## src/rtl/execute_stage_pkg.sv

```systemverilog
// Shared encodings for the execute stage: ALU op codes, funct codes,
// control-field bit positions and the EX/MEM register layout.
package execute_stage_pkg;

    typedef enum logic [1:0] {
        ALUOP_ADD   = 2'b00,
        ALUOP_SUB   = 2'b01,
        ALUOP_FUNCT = 2'b10,
        ALUOP_RSVD  = 2'b11
    } aluop_e;

    typedef enum logic [5:0] {
        FUNCT_ADD = 6'b100000,
        FUNCT_SUB = 6'b100010,
        FUNCT_AND = 6'b100100,
        FUNCT_OR  = 6'b100101,
        FUNCT_SLT = 6'b101010
    } funct_e;

    // ALU_ZERO covers the reserved aluop and unrecognised funct codes.
    typedef enum logic [3:0] {
        ALU_AND  = 4'b0000,
        ALU_OR   = 4'b0001,
        ALU_ADD  = 4'b0010,
        ALU_SUB  = 4'b0110,
        ALU_SLT  = 4'b0111,
        ALU_ZERO = 4'b1111
    } alu_op_e;

    localparam int unsigned EX_REGDST   = 3;
    localparam int unsigned EX_ALUOP_HI = 2;
    localparam int unsigned EX_ALUOP_LO = 1;
    localparam int unsigned EX_ALUSRC   = 0;

    localparam int unsigned WB_MEMTOREG = 1;
    localparam int unsigned WB_REGWRITE = 0;

    localparam int unsigned MEM_BRANCH   = 2;
    localparam int unsigned MEM_MEMREAD  = 1;
    localparam int unsigned MEM_MEMWRITE = 0;

    typedef struct packed {
        logic [1:0]  wb;
        logic [2:0]  m;
        logic [31:0] add_result;
        logic        zero;
        logic [31:0] alu_result;
        logic [31:0] readdat2;
        logic [4:0]  write_reg;
    } ex_mem_t;

endpackage

```

## src/rtl/execute_stage_ex_mem_latch.sv

```systemverilog
// EX/MEM pipeline register with synchronous reset, bubble insertion and stall.
module ex_mem_latch
    import execute_stage_pkg::*;
(
    input  logic    clk,
    input  logic    rst,
    input  logic    flush_i,
    input  logic    hold_i,
    input  ex_mem_t ex_mem_i,
    output ex_mem_t ex_mem_o
);

    ex_mem_t ex_mem_d, ex_mem_q;

    // Flush outranks hold: a flushed edge always loads, with control zeroed.
    always_comb begin
        ex_mem_d = ex_mem_q;
        if (flush_i) begin
            ex_mem_d    = ex_mem_i;
            ex_mem_d.wb = '0;
            ex_mem_d.m  = '0;
        end else if (!hold_i) begin
            ex_mem_d = ex_mem_i;
        end
    end

    always_ff @(posedge clk) begin
        if (rst) ex_mem_q <= '0;
        else     ex_mem_q <= ex_mem_d;
    end

    assign ex_mem_o = ex_mem_q;

endmodule

```

## src/rtl/execute_stage.sv

```systemverilog
// Execute stage: ALU control, ALU, branch target adder and destination mux,
// registered into the EX/MEM latch.
module execute_stage
    import execute_stage_pkg::*;
(
    input  logic        clk,
    input  logic        rst,
    input  logic [1:0]  id_ex_wb,
    input  logic [2:0]  id_ex_mem,
    input  logic [3:0]  id_ex_execute,
    input  logic [31:0] id_ex_npc,
    input  logic [31:0] id_ex_readdat1,
    input  logic [31:0] id_ex_readdat2,
    input  logic [31:0] id_ex_sign_ext,
    input  logic [4:0]  id_ex_instr_bits_20_16,
    input  logic [4:0]  id_ex_instr_bits_15_11,
    input  logic        ex_flush,
    input  logic        ex_hold,
    output logic [1:0]  ex_mem_wb,
    output logic [2:0]  ex_mem_m,
    output logic [31:0] ex_mem_add_result,
    output logic        ex_mem_zero,
    output logic [31:0] ex_mem_alu_result,
    output logic [31:0] ex_mem_readdat2,
    output logic [4:0]  ex_mem_write_reg
);

    aluop_e      aluop;
    logic [5:0]  funct;
    alu_op_e     alu_ctl;
    logic [31:0] op_a, op_b, alu_res;
    ex_mem_t     ex_mem_in, ex_mem_out;

    assign aluop = aluop_e'(id_ex_execute[EX_ALUOP_HI:EX_ALUOP_LO]);
    assign funct = id_ex_sign_ext[5:0];
    assign op_a  = id_ex_readdat1;
    assign op_b  = id_ex_execute[EX_ALUSRC] ? id_ex_sign_ext : id_ex_readdat2;

    always_comb begin
        alu_ctl = ALU_ZERO;
        case (aluop)
            ALUOP_ADD:   alu_ctl = ALU_ADD;
            ALUOP_SUB:   alu_ctl = ALU_SUB;
            ALUOP_FUNCT: begin
                case (funct)
                    FUNCT_ADD: alu_ctl = ALU_ADD;
                    FUNCT_SUB: alu_ctl = ALU_SUB;
                    FUNCT_AND: alu_ctl = ALU_AND;
                    FUNCT_OR:  alu_ctl = ALU_OR;
                    FUNCT_SLT: alu_ctl = ALU_SLT;
                    default:   alu_ctl = ALU_ZERO;
                endcase
            end
            default:     alu_ctl = ALU_ZERO;
        endcase
    end

    always_comb begin
        alu_res = '0;
        case (alu_ctl)
            ALU_AND: alu_res = op_a & op_b;
            ALU_OR:  alu_res = op_a | op_b;
            ALU_ADD: alu_res = op_a + op_b;
            ALU_SUB: alu_res = op_a - op_b;
            ALU_SLT: alu_res = {31'd0, $signed(op_a) < $signed(op_b)};
            default: alu_res = '0;
        endcase
    end

    always_comb begin
        ex_mem_in.wb         = id_ex_wb;
        ex_mem_in.m          = id_ex_mem;
        ex_mem_in.add_result = id_ex_npc + {id_ex_sign_ext[29:0], 2'b00};
        ex_mem_in.zero       = (alu_res == '0);
        ex_mem_in.alu_result = alu_res;
        ex_mem_in.readdat2   = id_ex_readdat2;
        ex_mem_in.write_reg  = id_ex_execute[EX_REGDST] ? id_ex_instr_bits_15_11
                                                        : id_ex_instr_bits_20_16;
    end

    ex_mem_latch u_ex_mem_latch (
        .clk      (clk),
        .rst      (rst),
        .flush_i  (ex_flush),
        .hold_i   (ex_hold),
        .ex_mem_i (ex_mem_in),
        .ex_mem_o (ex_mem_out)
    );

    assign ex_mem_wb         = ex_mem_out.wb;
    assign ex_mem_m          = ex_mem_out.m;
    assign ex_mem_add_result = ex_mem_out.add_result;
    assign ex_mem_zero       = ex_mem_out.zero;
    assign ex_mem_alu_result = ex_mem_out.alu_result;
    assign ex_mem_readdat2   = ex_mem_out.readdat2;
    assign ex_mem_write_reg  = ex_mem_out.write_reg;

endmodule

```

## config.mk

```make
export PLATFORM = asap7
export DESIGN_NAME = execute_stage
export DESIGN_NICKNAME = d
export VERILOG_FILES = /design/src/rtl/execute_stage_pkg.sv /design/src/rtl/execute_stage_ex_mem_latch.sv /design/src/rtl/execute_stage.sv
export SDC_FILE = /design/constraint.sdc
export NUM_CORES = 1
export LEC_CHECK = 0
export BUFFER_PORTS_ARGS = -buffer_cell BUFx2_ASAP7_75t_R
export CELL_PAD_IN_SITES_DETAIL_PLACEMENT = 1
export CELL_PAD_IN_SITES_GLOBAL_PLACEMENT = 1
export CORE_MARGIN = 1.2
export CORE_UTILIZATION = 40
export CORNER = BC
export CTS_BUF_LIST = BUFx8_ASAP7_75t_R
export DETAILED_ROUTE_END_ITERATION = 10
export PLACE_DENSITY = 0.79
export SETUP_SLACK_MARGIN = 20.0
export SLEW_MARGIN = 0
export SYNTH_ARGS = -nofsm -noshare
export SYNTH_HDL_FRONTEND = slang
export SYNTH_SLANG_ARGS = --single-unit
export TNS_END_PERCENT = 50
```

## constraint.sdc

```tcl
# times in ps, capacitances in fF
create_clock -name clk -period 870 [get_ports clk]
set_clock_uncertainty 10 [all_clocks]
set_input_delay 130.5 -clock clk [delete_from_list [all_inputs] [get_ports clk]]
set_output_delay 130.5 -clock clk [all_outputs]
set_load 5 [all_outputs]
```

==> flow_summary.ini <==
[status]
status = finished, final reports clean

[clock_tree]
cts_tree = done
postCtsSetupBuffers = 0
cts.sinks = 107
cts-resized-gates = 0
cts_hold_buffers = 0
cts_buffers = 9
cts.path.max_buffers = 2
htree_levels = 3
clkTransAtPathRegs_ps = 16
cts-root-buf = BUFx8
clkLatencyLatePin_ps = 47

[detailed_routing]
viasPerCell = 8.21
wl_per_cell_um = 2.94
drt_iter0_markers = 393
vias = 15000
drc = 0
detail-route-antenna-nets = 0
first_pass_iters = 4
finalWirelength_mm = 5.38

[synthesis]
synthCells = 1488
yosys_warnings = 1
synth_area_per_cell_sq_um = 0.118
yosysUniqueCellTypes = 44
synth_area_sq_um = 176
synth_ff_type = DFFHQNx1
syn-num-nets = 1642
synth_async_sr_flop_share_pct = 0
ys_seq_area_share_pct = 17.7
ys_seq_elements = 107

[global_route]
grt_max_degree = 61
grt_pass1_wl_mm = 7.96
track_usage_pct = 11.4
grt_pass1_vias = 13900
overflow = 0

[place]
dpl.hpwl_mm = 4.31
numPlacedInstances = 1813
gp_congestion = 0.595
port_buffers = 257
postPlaceCellArea_sq_um = 192

[job]
cap_violations = 0

[finish]
largest_register_ff_count = 107
fillCellCount = 2939
final_common_cell = BUFx2
layout_common_cells = BUFx2 (257), INVx1 (165), AND2x2 (143)
layout.nets = 1824
drive_gt1_share_pct = 53.6
stdcell_area_sq_um = 195
antennaDiodeCount = 0
synthToLayoutAreaGrowth_pct = 10.9
fin_cells = 1829

[min_path]
hold_path_class = register to register
worstHoldPathCells = 1

[worst_setup_path]
end_kind = register
path_max_fanout = 38
start_kind = input pin
critPathArrivalTime_ps = 673
crit_type = input pin to register
reg2reg_depth = 4
crit_required_ps = 895

[power]
pwr_density_cell_nw_per_um2 = 4040
p_leak_uw = 0.131
intPower_uw = 481
switching_power_uw = 307
pwr-share-clk_pct = 17.4
ir_drop_uv = 1810
power_uw = 789
swShare_pct = 39.0
pwr-share-seq_pct = 27.5
pwr-share-comb_pct = 55.1

[sta]
final_max_slew_viol_count = 0
finalCritPeriodShare_pct = 74.5
finalCriticalPeriod_ps = 648
fin_tns_setup_ps = 0
setup_viol = 0
relSlewSlack_pct = 23.7
whs_ps = 31.4
finalHoldViolations = 0
fmax_ghz = 1.54
rsz0062_at_grt = no
tightest_slew_ps = 244

[die]
pin_count = 258
design.die.area_sq_um = 546
num_rows = 77
initial_core_util_pct = 40.5
core-area_sq_um = 434
die_h_um = 23.4
die_width_um = 23.4
## power by group through the flow
stage | registers, uW | logic, uW | clock network [uW]
finish | 217 | 434 | 138
global route | 218 | 449 | 145
CTS | 217 | 433 | 140
detailed placement | 223 | 432 | 0
global placement | 223 | 429 | 0
floorplan | 222 | 357 | 0
## cells in the mapped netlist (3+ instances only)
| cell type | instances | area (sq um) |
|---|---|---|
| AND2x2 | 143 | 12.5 |
| AND3x1 | 40 | 3.50 |
| AND4x1 | 33 | 3.37 |
| AO211x2 | 8 | 1.87 |
| AO21x1 | 139 | 12.2 |
| AO221x1 | 33 | 4.81 |
| AO22x1 | 15 | 1.97 |
| AO31x2 | 16 | 3.73 |
| AO32x1 | 9 | 1.05 |
| AOI211x1 | 7 | 1.22 |
| AOI21x1 | 16 | 1.87 |
| AOI221x1 | 7 | 1.43 |
| AOI22x1 | 7 | 1.02 |
| BUFx2 | 80 | 5.83 |
| BUFx3 | 4 | 0.350 |
| BUFx6f | 4 | 0.583 |
| DFFHQNx1 | 107 | 31.2 |
| FAx1 | 3 | 0.612 |
| INVx1 | 166 | 7.26 |
| MAJx2 | 111 | 14.6 |
| NAND2x1 | 84 | 7.35 |
| NOR2x1 | 22 | 1.92 |
| OA211x2 | 130 | 15.2 |
| OA21x2 | 37 | 3.78 |
| OAI21x1 | 26 | 3.03 |
| OAI22x1 | 3 | 0.437 |
| OR2x2 | 20 | 1.75 |
| OR3x1 | 29 | 2.54 |
| OR4x1 | 19 | 1.94 |
| OR5x1 | 5 | 0.583 |
| XNOR2x1 | 3 | 0.525 |
| XNOR2x2 | 88 | 14.1 |
| XOR2x2 | 57 | 9.14 |
## critical path, stage by stage
cell and delay [ps]:
BUFx2 50, INVx1 84, AO21x1 52, FAx1 40, MAJx2 29, MAJx2 22, XNOR2x2 26, AO221x1 23
OR3x1 21, OR4x1 27, OR4x1 27, OR5x1 33, OR4x1 30, OR5x1 30, OR4x1 29, AOI21x1 9
## metal layers
layer | vias up | wire, um | global-route usage [%]
M4 | 202 | 554 | 3.83
M6 | 0 | 0 | 0
M7 | - | 0 | 0
M2 | 8264 | 2020 | 25.0
M5 | 2 | 285 | 4.13
M3 | 922 | 2520 | 22.7
M1 | 5622 | - | -
## metrics by stage
stage	setup WS (ps)	utilization, %
floorplan	328	-
global placement	184	44.3
detailed placement	176	44.3
CTS	228	44.9
global route	207	44.9
finish	222	44.9
## layout make-up
cell class | instances | area (sq um) | share of cell area, %
Clock inverter | 6 | 1.09 | 0.560
Tap cell | 154 | 4.49 | 2.30
Sequential cell | 107 | 31.2 | 16.0
Inverter | 166 | 7.28 | 3.73
Clock buffer | 10 | 1.75 | 0.897
Timing Repair Buffer | 262 | 19.2 | 9.83
Multi-Input combinational cell | 1124 | 130 | 66.7
## kinds of logic after synthesis
family,after synthesis,share of synthesized area [%]
and+or+nand+nor,403,20.8
DFF,107,17.7
adders and majority gates,114,8.63
AOI/OAI and AO/OA,459,31.0
buffers and inverters,257,8.34
xor gates and xnor gates,148,13.5
## worst paths after layout
kind	start	end	slack, ps
hold reg to reg	u_ex_mem_latch.ex_mem_o[68]	u_ex_mem_latch.ex_mem_o[68]	31
setup reg to reg	u_ex_mem_latch.ex_mem_o[75]	u_ex_mem_latch.ex_mem_o[75]	763
hold / removal	u_ex_mem_latch.ex_mem_o[68]	u_ex_mem_latch.ex_mem_o[68]	31
setup / recovery	id_ex_execute[0]	u_ex_mem_latch.ex_mem_o[69]	222
(Power assumes the default switching activity.)
